$ cat src/rtl/instruction_fetch_if.sv
// Bus between the instruction fetch unit and its host/core: program loading,
// start/done handshake and the issued instruction.
interface instruction_fetch_if #(
  parameter int AW = 4,
  parameter int IW = 16
);
  logic          load_en;
  logic [AW-1:0] load_addr;
  logic [IW-1:0] load_data;
  logic          start;
  logic          done;
  logic [IW-1:0] iin;
  logic [AW-1:0] pc;
  logic          valid;
  logic          halted;

  // master: host/core side; slave: the fetch unit
  modport master (
    output load_en, load_addr, load_data, start, done,
    input  iin, pc, valid, halted
  );

  modport slave (
    input  load_en, load_addr, load_data, start, done,
    output iin, pc, valid, halted
  );
endinterface

$ cat src/rtl/instruction_fetch.sv
// Instruction fetch: loadable program memory plus PC, issuing one word at a
// time to the core and advancing on the core's done pulse.
//
// state | meaning
// IDLE  | after reset; program may be loaded, waits for start
// FETCH | one-cycle read of mem[pc]; issues the word or halts on the halt word
// ISSUE | iin/pc held with valid=1 until done
// HALT  | program finished; program may be reloaded and restarted
module instruction_fetch #(
  parameter int DEPTH = 16,
  parameter int AW    = 4,
  parameter int IW    = 16
) (
  input  logic              clk,
  input  logic              resetn,
  instruction_fetch_if.slave bus
);

  localparam logic [1:0] IDLE  = 2'd0;
  localparam logic [1:0] FETCH = 2'd1;
  localparam logic [1:0] ISSUE = 2'd2;
  localparam logic [1:0] HALT  = 2'd3;

  localparam logic [AW-1:0] LAST_ADDR = AW'(DEPTH - 1);
  localparam logic [IW-1:0] HALT_WORD = {IW{1'b1}};

  logic [1:0]    state;
  logic [IW-1:0] mem [DEPTH];
  logic [AW-1:0] pc_q;
  logic [IW-1:0] iin_q;
  logic          valid_q;
  logic          halted_q;
  logic          load_ok;
  logic [IW-1:0] rd_word;

  assign load_ok = (state == IDLE) || (state == HALT);
  assign rd_word = mem[pc_q];

  // Memory is deliberately left out of reset so a program survives it.
  always_ff @(posedge clk) begin
    if (!resetn && load_ok && bus.load_en)
      mem[bus.load_addr] <= bus.load_data;
  end

  always_ff @(posedge clk) begin
    if (resetn) begin
      state    <= IDLE;
      pc_q     <= '0;
      iin_q    <= '0;
      valid_q  <= 1'b0;
      halted_q <= 1'b0;
    end else begin
      case (state)
        IDLE, HALT: begin
          // a write in the same cycle wins over start
          if (bus.start && !bus.load_en) begin
            pc_q     <= '0;
            halted_q <= 1'b0;
            state    <= FETCH;
          end
        end
        FETCH: begin
          if (rd_word == HALT_WORD) begin
            iin_q    <= '0;
            valid_q  <= 1'b0;
            halted_q <= 1'b1;
            state    <= HALT;
          end else begin
            iin_q   <= rd_word;
            valid_q <= 1'b1;
            state   <= ISSUE;
          end
        end
        ISSUE: begin
          if (bus.done) begin
            valid_q <= 1'b0;
            if (pc_q == LAST_ADDR) begin
              iin_q    <= '0;
              halted_q <= 1'b1;
              state    <= HALT;
            end else begin
              pc_q  <= pc_q + AW'(1);
              state <= FETCH;
            end
          end
        end
        default: state <= IDLE;
      endcase
    end
  end

  assign bus.iin    = iin_q;
  assign bus.pc     = pc_q;
  assign bus.valid  = valid_q;
  assign bus.halted = halted_q;

endmodule

$ cat src/flat_wrapper.sv
// flat-port wrapper written by rule: the top's interface ports become plain ports
module instruction_fetch_flat 
#(
  parameter int DEPTH = 16,
  parameter int AW    = 4,
  parameter int IW    = 16
)
  (clk, resetn, bus_load_en, bus_load_addr, bus_load_data, bus_start, bus_done, bus_iin, bus_pc, bus_valid, bus_halted);
  instruction_fetch_if #(.AW(AW), .IW(IW)) bus_i ();
  input  logic clk;
  input  logic resetn;
  input wire logic [$bits(bus_i.load_en)-1:0] bus_load_en;
  input wire logic [$bits(bus_i.load_addr)-1:0] bus_load_addr;
  input wire logic [$bits(bus_i.load_data)-1:0] bus_load_data;
  input wire logic [$bits(bus_i.start)-1:0] bus_start;
  input wire logic [$bits(bus_i.done)-1:0] bus_done;
  output wire logic [$bits(bus_i.iin)-1:0] bus_iin;
  output wire logic [$bits(bus_i.pc)-1:0] bus_pc;
  output wire logic [$bits(bus_i.valid)-1:0] bus_valid;
  output wire logic [$bits(bus_i.halted)-1:0] bus_halted;
  assign bus_i.load_en = bus_load_en;
  assign bus_i.load_addr = bus_load_addr;
  assign bus_i.load_data = bus_load_data;
  assign bus_i.start = bus_start;
  assign bus_i.done = bus_done;
  assign bus_iin = bus_i.iin;
  assign bus_pc = bus_i.pc;
  assign bus_valid = bus_i.valid;
  assign bus_halted = bus_i.halted;
  instruction_fetch #(.DEPTH(DEPTH), .AW(AW), .IW(IW)) u_core (.clk(clk), .resetn(resetn), .bus(bus_i));
endmodule
$ cat config.mk
export PLATFORM = ihp-sg13g2
export DESIGN_NAME = instruction_fetch_flat
export DESIGN_NICKNAME = d
export VERILOG_FILES = /design/src/rtl/instruction_fetch_if.sv /design/src/rtl/instruction_fetch.sv /design/src/flat_wrapper.sv
export SDC_FILE = /design/constraint.sdc
export NUM_CORES = 1
export LEC_CHECK = 0
export BUFFER_PORTS_ARGS = -buffer_cell sg13g2_buf_2
export CAP_MARGIN = 10
export CELL_PAD_IN_SITES_DETAIL_PLACEMENT = 1
export CELL_PAD_IN_SITES_GLOBAL_PLACEMENT = 2
export CORE_AREA = 18 18 295 243
export CTS_CLUSTER_DIAMETER = 100
export DETAILED_ROUTE_END_ITERATION = 12
export DIE_AREA = 0 0 313 261
export PLACE_DENSITY_LB_ADDON = 0.25
export SLEW_MARGIN = 20
export SYNTH_ARGS = -nofsm -noshare
export SYNTH_HDL_FRONTEND = slang
export SYNTH_SLANG_ARGS = --single-unit
$ cat constraint.sdc
create_clock -name clk -period 1.5 [get_ports clk]
set_input_delay 0.15 -clock clk [delete_from_list [all_inputs] [get_ports clk]]
set_output_delay 0.15 -clock clk [all_outputs]
set_load 0.005 [all_outputs]
==> out/qor.yml, run 1 <==
run_status: "complete, but fails checks"
failed_checks: "negative setup slack"
avgRoutedWirePerCell_um: 34.3
io_buffers: 46
p_int_mw: 19.4
wl_metal3_mm: 23.8
grt_first_pass_wirelength_mm: 74.4
place_area_um2: 28100
clkSinkCount: 284
multi_input_area_um2: 9000
total_power_mw: 23.5
final_area_um2: 30900
fmax_ghz: 0.542
r2r_slack_ns: -0.34
swShare_pct: 17.4
row_count: 59
synthesis.area_um2: 24300
cts_hold_buf: 0
cts_buffers: 45
drt_iter0_markers: 309
hold_path_depth: 2
rsz0062_at_grt: "true"
rr_worst_depth: 12
place.gp.congestion: 0.451
syn_inst: 890
core-area_um2: 61700
route.detailed.drc: 0
final_hold_viol_count: 0
cts_buffer_depth: 3
cts.htree.levels: 3
drv_cap: 0
dieArea_um2: 81700
hpwl_mm: 37.4
worst_slew_pin_slew_ns: 0.288
endpoint_kind: "flop"
grt_antenna_before_repair: 1
avgSynthCellArea_um2: 27.3
setup_viol: 19
startpoint_type: "flop"
nets: 1487
clk_pin_slew_ns: 0.03
wirelength_metal2_mm: 25.9
max-vdd-ir-drop_uv: 19200
power.density_nw_per_um2: 761
min_from: "bus_load_data[7]"
grt-ovfl-total: 0
setup_ws_ns: -0.345
seq_area_frac_synth_pct: 57.2
firstDrtPassIters: 4
initial_core_util_pct: 39.5
yosys_warnings: 1
min_period_ns: 1.84
hold_end: "u_core.mem[2][7]$_DFFE_PP_"
hp-class: "in2reg"
io_pins: 47
fill_cells: 3721
clockRootBuffer: "buf_8"
synth-main-ff-cell: "dfrbpq_1"
layout-drive-gt1-share_pct: 15.9
slew_viol_final: 0
path_max_fanout: 8
totalWireLength_mm: 50.3
hold-worst-slack_ns: 0.0611
clockPowerShare_pct: 28.0
critical_path_class: "reg2reg"
post-route-period-util_pct: 123
register_area_um2: 13900
area_delta_synth_final_pct: 26.9
power.leakage_nw: 2040
nWellTaps: 0
avgViaCountPerCell: 5.64
cts_tree: "built"
seqPwrFrac_pct: 58.7
slew_headroom_pct: 88.5
pwr-share-comb_pct: 13.3
synth_cell_types: 35
skew_ns: 0.00784
switchingPower_mw: 4.09
cp_data_arrival_time_ns: 2.01
critPathRequiredTime_ns: 1.67
die_w_um: 313
grt_use_total_pct: 8.06
postRouteAntennaNets: 0
grt_start_max_net_pins: 9
vias: 8270
wl_metal4_um: 499
grt_pass1_vias: 9566
r2r-end: "u_core.state[0]$_SDFFE_PP0P_"
die-height_um: 261
ys_ff_latch: 284
drv_fanout: 0
clkLatencyLatePin_ns: 0.31
==> Yosys cell counts, drive strengths merged (2+ instances only) <==
cell type / number / area share [%]
buf: 96 / 6.1
nor2: 23 / 0.72
o21ai: 14 / 0.52
nor2b: 12 / 0.46
or3: 2 / 0.10
nor3: 2 / 0.10
mux4: 65 / 10
nand3: 6 / 0.22
nand3b: 4 / 0.21
a21oi: 15 / 0.56
nand2b: 9 / 0.38
a21o: 8 / 0.42
inv: 5 / 0.11
and2: 13 / 0.49
dfrbpq: 284 / 57
nand4: 5 / 0.22
a22oi: 30 / 1.3
mux2: 262 / 20
nand2: 28 / 0.84
==> final cells by class <==
class / count / area share (%)
tie cells: 284 / 6.67
diodes: 1 / 0.0176
flip-flops and latches: 284 / 45.1
inverters: 5 / 0.0881
repair buffers: 338 / 12.4
clock inverters: 1 / 0.0352
clock buffers: 49 / 6.56
multi-input cells: 504 / 29.1
==> repair_timing <==
action / CTS / global route
resized for setup: 40 / 29
pin swaps: 25 / 7
endpoints found under the setup margin: 89 / 229
setup buffers: 27 / 12
==> state kept, by name (all words and copies together), names as in the netlist, named ones only <==
name	flops
u_core.bus.halted	1
u_core.bus.iin	16
u_core.bus.pc	4
u_core.bus.valid	1
u_core.mem	256
u_core.state	2
==> how the worst max path moves through the flow <==
stage,from,endpoint,slack [ns],cells past startpoint
3_3_place_gp,flop,u_core.bus.iin[7]$_SDFFE_PP0P_,-0.35,10
5_1_grt,flop,u_core.state[0]$_SDFFE_PP0P_,-0.42,12
3_5_place_dp,flop,u_core.bus.iin[9]$_SDFFE_PP0P_,-0.39,10
2_1_floorplan,flop,u_core.state[0]$_SDFFE_PP0P_,0.11,8
4_1_cts,flop,u_core.state[0]$_SDFFE_PP0P_,-0.33,10
6_report,flop,u_core.state[0]$_SDFFE_PP0P_,-0.34,12
==> critical path: stages (launching register included) <==
cell and delay, ns:
dfrbpq_2 0.18, buf_8 0.09, buf_16 0.09, buf_16 0.08, mux4_1 0.19, a22oi_1 0.10
buf_2 0.12, a22oi_1 0.08, nand4_1 0.22, buf_4 0.14, or4_1 0.20, buf_4 0.10
a221oi_1 0.11
==> cell families (layout without fill, tap and decap cells) <==
kind of cell           Yosys count  in the layout  share of synthesized area, %
buffers and inverters          101            393                          6.19
muxes                          327            327                          29.7
other                            1            285                        0.0298
and+or+nand+nor                109            109                          4.00
DFF                            284            284                          57.2
AOI/OAI and AO/OA               68             68                          2.90
==> per-stage QoR <==
step / setup TNS, ns / cells / setup slack [ns] / utilization (%)
2_1_floorplan: 0 / 1173 / 0.106 / -
3_3_place_gp: -7.57 / 1378 / -0.352 / 45.6
3_5_place_dp: -9.64 / 1378 / -0.392 / 45.6
4_1_cts: -5.84 / 1454 / -0.328 / 49.6
5_1_grt: -7.65 / 1466 / -0.423 / 50.1
6_report: -5.97 / 1466 / -0.345 / 50.1
==> placed cells by master (no fill, tap or decap), types with 5 or more instances in the layout <==
cell type	Yosys	routed
a21o_1	8	8
a21oi_1	15	14
a22oi_1	30	30
and2_1	12	11
buf_1	36	186
buf_16	9	49
buf_2	14	69
buf_4	21	32
buf_8	16	51
dfrbpq_1	284	280
inv_1	5	5
mux2_1	262	262
mux4_1	65	65
nand2_1	28	26
nand2b_2	2	5
nand3_1	6	6
nand4_1	5	5
nor2_1	21	13
nor2_2	2	10
nor2b_1	11	9
o21ai_1	14	14
tiehi	1	284
==> layer usage <==
metal / part of all wire (%) / global-route usage [%]
Metal3: 47 / 14.1
Metal4: 0.99 / 0.0364
Metal2: 52 / 18.5
Metal5: 0 / 0
==> power groups by stage <==
stage / Combinational, mW / Sequential [mW] / Clock [mW]
finish: 3.12 / 13.8 / 6.58
global route: 3.41 / 14.0 / 6.90
CTS: 3.10 / 13.8 / 6.65
detailed placement: 3.00 / 13.9 / 0
global placement: 2.94 / 13.9 / 0
floorplan: 2.15 / 13.6 / 0
(Power assumes the default switching activity.)
==> inputs of run 2 (changes only) <==
Settings changed: ABC_AREA set to 1, CORE_AREA 18 18 295 243 to 18 18 314 258, DIE_AREA 0 0 313 261 to 0 0 332 276.
==> run 2 against run 1 <==
The run still ends with negative setup slack unresolved. Power rose by 12%. Sequential cell count stayed put. Die area increased by 12%. Non-clock buffer count up 10. Global-route usage grew 0.51 points. Clock power grew 8.8%. Clock skew about the same. Synthesized cell count grew 89%. Cell count rose by 53%. Maximum frequency rose by 11%. Largest cell class unchanged. Largest power group unchanged.
==> out/qor.yml, run 2 <==
diodes: 0
drv_fanout: 0
avgViaCountPerCell: 5.37
nWellTaps: 0
synth_compound_area_share_pct: 13.2
post-route-period-util_pct: 111
crit_top_cell: "nand2_2"
synth_most_common_cell: "nand2_1"
io_buffers: 46
clkLatencyLatePin_ns: 0.27
slew_headroom_pct: 88.2
critPathBufInv: 4
largest_reg_flops: 256
synth.area.top_cells: "dfrbpq_1, nand2_1, o21ai_1, nand3_1, buf_4"
power.leakage_nw: 2310
yosysTopAreaCell: "dfrbpq_1"
cp_slowest_cell: "dfrbpq_2"
clockRootBuffer: "buf_16"
min_period_ns: 1.67
io_pins: 47
grt-ovfl-total: 0
cp_data_arrival_time_ns: 1.82
synth_cell_types: 26
place_area_um2: 30400
synth_xor_area_share_pct: 0
multi_input_area_um2: 10000
synthesis.area_um2: 26400
seq_area_frac_synth_pct: 52.6
dp_cells: 2160
timing.setup.tns_ns: -2.49
top_layer: "Metal4"
setup_viol: 23
synth_mux_area_share_pct: 0
startpoint_type: "flop"
synth.top_cell.area_share_pct: 52.6
wl_metal4_um: 524
fin_cells: 2241
top_register: "u_core.mem"
clkSinkCount: 284
critical_path_class: "reg2reg"
syn_inst: 1685
final_hold_viol_count: 0
cts_tree: "built"
synth_common_cells: "nand2_1, o21ai_1, dfrbpq_1"
die_w_um: 332
synth_comb_area_leader: "simple AND/OR/NAND/NOR gates"
postRouteAntennaNets: 0
hp-class: "in2reg"
clk_pin_slew_ns: 0.02
worst_slew_pin_slew_ns: 0.297
final_cell_mix: "nand2_1, o21ai_1, tiehi"
path_max_fanout: 7
fill_cells: 4865
skew_ns: 0.00740
wirelength_metal2_mm: 31.5
totalWireLength_mm: 60.5
path_delay_family: "simple AND/OR/NAND/NOR gates"
rsz0062_at_grt: "true"
initial_core_util_pct: 37.6
slowest_delay_ns: 0.24
grt_first_pass_wirelength_mm: 92.0
firstDrtPassIters: 4
power.density_nw_per_um2: 782
fmax_ghz: 0.599
run_status: "complete, but fails checks"
setup_ws_ns: -0.168
register_area_um2: 13900
path_cells: "buf_8, buf_16, buf_1, nand2_2, a21oi_1, nand2b_1, nor2b_2, nor2_2, nor2_2, nand2_2, nor2_2, nand2_2, buf_8, nand2_2, nand2_2, a21oi_2"
avgSynthCellArea_um2: 15.7
grt_use_total_pct: 8.57
wl_metal3_mm: 28.5
grt_start_max_net_pins: 9
ys_ff_latch: 284
core-area_um2: 70400
avgRoutedWirePerCell_um: 27.0
nets: 2263
cts.htree.levels: 3
route.detailed.drc: 0
yosys_warnings: 1
dieArea_um2: 91600
drt_iter0_markers: 463
die-height_um: 276
grt_antenna_before_repair: 0
final_area_um2: 33600
max-vdd-ir-drop_uv: 14900
critPathRequiredTime_ns: 1.65
place.gp.congestion: 0.449
cts_buffer_depth: 3
drv_cap: 0
vias: 12000
synth-simple-area-share_pct: 24.4
synth-main-ff-cell: "dfrbpq_1"
area_delta_synth_final_pct: 27.1
layout-drive-gt1-share_pct: 16.9
row_count: 63
final_common_cell: "nand2_1"
grt_pass1_vias: 13000
endpoint_kind: "flop"
hpwl_mm: 46.9
slew_viol_final: 0
failed_checks: "negative setup slack"
cts_buffers: 45
[run 2: cell types whose count changed in the layout (fill, tap and decap cells not counted), moves of 27 or more]
cell and change:
buf_1 -50, mux2_1 -262, a21oi_1 +45, inv_1 +110, o21ai_1 +283, buf_4 +27
nand2_2 +31, a22oi_1 -30, mux4_1 -65, nand2b_1 +56, nand3_1 +112, nand2_1 +402
[run 2: stage by stage]
step | util (%) | setup slack (ns) | total power [mW] | hold WS, ns
2_1_floorplan | - | 0.123 | 17.3 | 0.203
3_3_place_gp | 43.1 | -0.297 | 18.7 | 0.275
3_5_place_dp | 43.1 | -0.325 | 18.9 | 0.279
4_1_cts | 47.5 | -0.140 | 26.4 | 0.0510
5_1_grt | 47.7 | -0.259 | 27.4 | 0.0568
6_report | 47.7 | -0.168 | 26.3 | 0.0944
[run 2: per-layer routing]
layer   up-vias  track usage [%]
Metal2     5440             19.8
Metal4        0                0
Metal5        -                0
Metal1     6515                -
Metal3       77             14.9
[run 2: what timing repair did]
| action | CTS | global route |
|---|---|---|
| endpoints found under the setup margin | 60 | 213 |
| resized for setup | 71 | 18 |
| endpoints found under the hold margin | 1 | 0 |
| pin swaps | 27 | 21 |
| setup buffers | 21 | 9 |
| hold buffers | 1 | 0 |
[run 2: cells by family after synthesis]
kind of cell,after synthesis
compound gates,376
flops,284
buf+inv,247
simple gates,777
other cells,1
[run 2: worst paths after layout]
path / start / to / slack [ns] / depth (start not counted)
setup / recovery: flop / u_core.bus.halted$_SDFFE_PP0P_ / -0.17 / 16
setup reg to reg: flop / u_core.bus.halted$_SDFFE_PP0P_ / -0.17 / 16
hold / removal: bus_load_data[9] / u_core.mem[0][9]$_DFFE_PP_ / 0.09 / 3
hold reg to reg: u_core.mem[12][9]$_DFFE_PP_ / u_core.mem[12][9]$_DFFE_PP_ / 0.29 / 2
[run 2: layout make-up]
class	instances	area share, %
multi-input combinational	1153	29.8
clock inverter	1	0.0324
sequential	284	41.4
tie	284	6.13
timing repair buffer	348	13.8
clock buffer	49	6.61
inverter	122	2.19
[run 2: power by group]
part | internal (mW) | switching (mW) | total, mW
registers | 13.7 | 0.830 | 14.5
clock network | 4.76 | 2.40 | 7.16
logic | 2.17 | 2.44 | 4.61
total | 20.6 | 5.67 | 26.3
[run 2: worst reg2reg max path, stage delays in order (launching register included)]
cell and delay (ns):
dfrbpq_2 0.24, buf_8 0.12, buf_16 0.08, buf_1 0.11, nand2_2 0.05, a21oi_1 0.08
nand2b_1 0.08, nor2b_2 0.11, nor2_2 0.08, nor2_2 0.09, nand2_2 0.06, nor2_2 0.09
nand2_2 0.11, buf_8 0.11, nand2_2 0.04, nand2_2 0.05, a21oi_2 0.06
==> inputs of run 3 (changes only) <==
Settings changed: HOLD_SLACK_MARGIN set to 0.1, PLACE_DENSITY set to 0.81, PLACE_DENSITY_LB_ADDON 0.25 to not set, SLEW_MARGIN 20 to not set.
==> run 3 against run 2 <==
The run still ends with negative setup slack unresolved. Sequential cell count unchanged. Cell count increased by 1.2%. Worst hold slack improved by 0.066 ns. Clock power about the same. Core utilization about the same. Combinational power decreased by 3%. First-iteration DRC count decreased by 3.9%. Largest cell class unchanged.
==> out/qor.yml, run 3 (synthesized netlist as in run 2, its figures left out) <==
fmax_ghz: 0.592
core-area_um2: 70400
worst_slew_pin_slew_ns: 0.300
fin_util_pct: 47.8
critical_path_class: "reg2reg"
route.detailed.drc: 0
top_register: "u_core.mem"
avgViaCountPerCell: 5.43
largest_reg_flops: 256
initial_core_util_pct: 37.6
min_period_ns: 1.69
place_area_um2: 30500
drt_iter0_markers: 445
final_common_cell: "nand2_1"
slew_viol_final: 0
clkLatencyLatePin_ns: 0.27
firstDrtPassIters: 5
clkSinkCount: 284
path_max_fanout: 8
setup_ws_ns: -0.189
rsz0062_at_grt: "true"
totalWireLength_mm: 61.2
clockRootBuffer: "buf_16"
cp_data_arrival_time_ns: 1.83
io_pins: 47
slew_headroom_pct: 88.0
cts_buffers: 45
nWellTaps: 0
cts_buffer_depth: 3
drv_fanout: 0
dieArea_um2: 91600
die_w_um: 332
place.gp.congestion: 0.451
failed_checks: "negative setup slack"
startpoint_type: "flop"
die-height_um: 276
setup_viol: 19
grt_use_total_pct: 8.60
grt_first_pass_wirelength_mm: 92.9
power.density_nw_per_um2: 777
drv_cap: 0
row_count: 63
max-vdd-ir-drop_uv: 49000
grt_start_max_net_pins: 9
run_status: "complete, but fails checks"
hp-class: "in2reg"
layout-drive-gt1-share_pct: 16.4
nets: 2290
grt-ovfl-total: 0
power.leakage_nw: 2300
grt_antenna_before_repair: 0
diodes: 0
postRouteAntennaNets: 0
hpwl_mm: 47.4
final_cell_mix: "nand2_1, o21ai_1, tiehi"
post-route-period-util_pct: 113
grt_pass1_vias: 13400
timing.setup.tns_ns: -2.77
avgRoutedWirePerCell_um: 27.0
area_delta_synth_final_pct: 27.2
clk_pin_slew_ns: 0.02
final_area_um2: 33600
endpoint_kind: "flop"
io_buffers: 46
vias: 12300
cts.htree.levels: 3
cts_tree: "built"
critPathRequiredTime_ns: 1.65
skew_ns: 0.00562
final_hold_viol_count: 0
run 3: changes by cell type in the layout (fill, tap and decap cells not counted), moves of 2 or more:
cell | previous run | this run
buf_1 | 136 | 155
buf_2 | 80 | 91
buf_8 | 56 | 63
buf_4 | 59 | 53
a21oi_1 | 59 | 64
a21oi_2 | 20 | 15
buf_16 | 65 | 60
nor2_1 | 38 | 42
nor2_2 | 36 | 32
nor2b_1 | 10 | 13
nor2b_2 | 18 | 15
inv_4 | 2 | 4
run 3: worst paths after layout:
| kind | end | cells after the start | start | slack (ns) |
|---|---|---|---|---|
| max | u_core.bus.halted$_SDFFE_PP0P_ | 18 | flop | -0.19 |
| min reg2reg | u_core.mem[15][9]$_DFFE_PP_ | 2 | u_core.mem[15][9]$_DFFE_PP_ | 0.29 |
| min | u_core.mem[0][12]$_DFFE_PP_ | 3 | bus_load_data[12] | 0.16 |
| max reg2reg | u_core.bus.halted$_SDFFE_PP0P_ | 18 | flop | -0.19 |
run 3: per-stage QoR:
step | total power [mW] | worst slack, ns | hold slack (ns) | std cells
global route | 27.3 | -0.321 | 0.131 | 2268
finish | 26.1 | -0.189 | 0.160 | 2268
detailed placement | 18.9 | -0.571 | 0.280 | 2187
CTS | 26.2 | -0.186 | 0.122 | 2248
floorplan | 17.3 | 0.123 | 0.203 | 1968
global placement | 18.7 | -0.372 | 0.275 | 2185
run 3: critical path: stages, from the launching register on:
cell	delay (ns)
dfrbpq_2	0.20
buf_8	0.10
buf_16	0.08
buf_2	0.09
buf_8	0.09
buf_1	0.09
a21oi_1	0.08
o21ai_1	0.09
nand2_1	0.06
nor2b_2	0.11
nor2_2	0.05
nor2_2	0.06
nand2_2	0.05
nor2_2	0.05
nand2_2	0.11
buf_8	0.12
nand2_2	0.05
nand2_2	0.05
a21oi_2	0.06
run 3: power breakdown:
part | total (mW) | internal [mW] | switching [mW]
clock | 7.15 | 4.76 | 2.39
combinational | 4.45 | 2.04 | 2.41
sequential | 14.5 | 13.7 | 0.841
run 3: layout make-up:
cell class / count / area (um^2)
Inverter: 122 / 715
Sequential cell: 284 / 13900
Multi-Input combinational cell: 1153 / 9970
Fill cell: 4833 / 36800
Clock buffer: 49 / 2220
Clock inverter: 1 / 10.9
Timing Repair Buffer: 375 / 4740
Tie cell: 284 / 2060
run 3: layer usage:
metal / up-vias / wire (um) / GRT usage [%]
Metal5: - / 0 / 0
Metal4: 0 / 682 / 0
Metal3: 98 / 28400 / 14.8
Metal2: 5653 / 32100 / 20.1
Metal1: 6559 / - / -
run 3: timing repair:
item | in CTS | in global routing
hold buffers | 2 | 0
pin swaps | 19 | 12
gates resized for setup | 41 | 51
endpoints found under the hold margin | 7 | 0
setup buffers | 9 | 21
setup endpoints to repair | 19 | 215
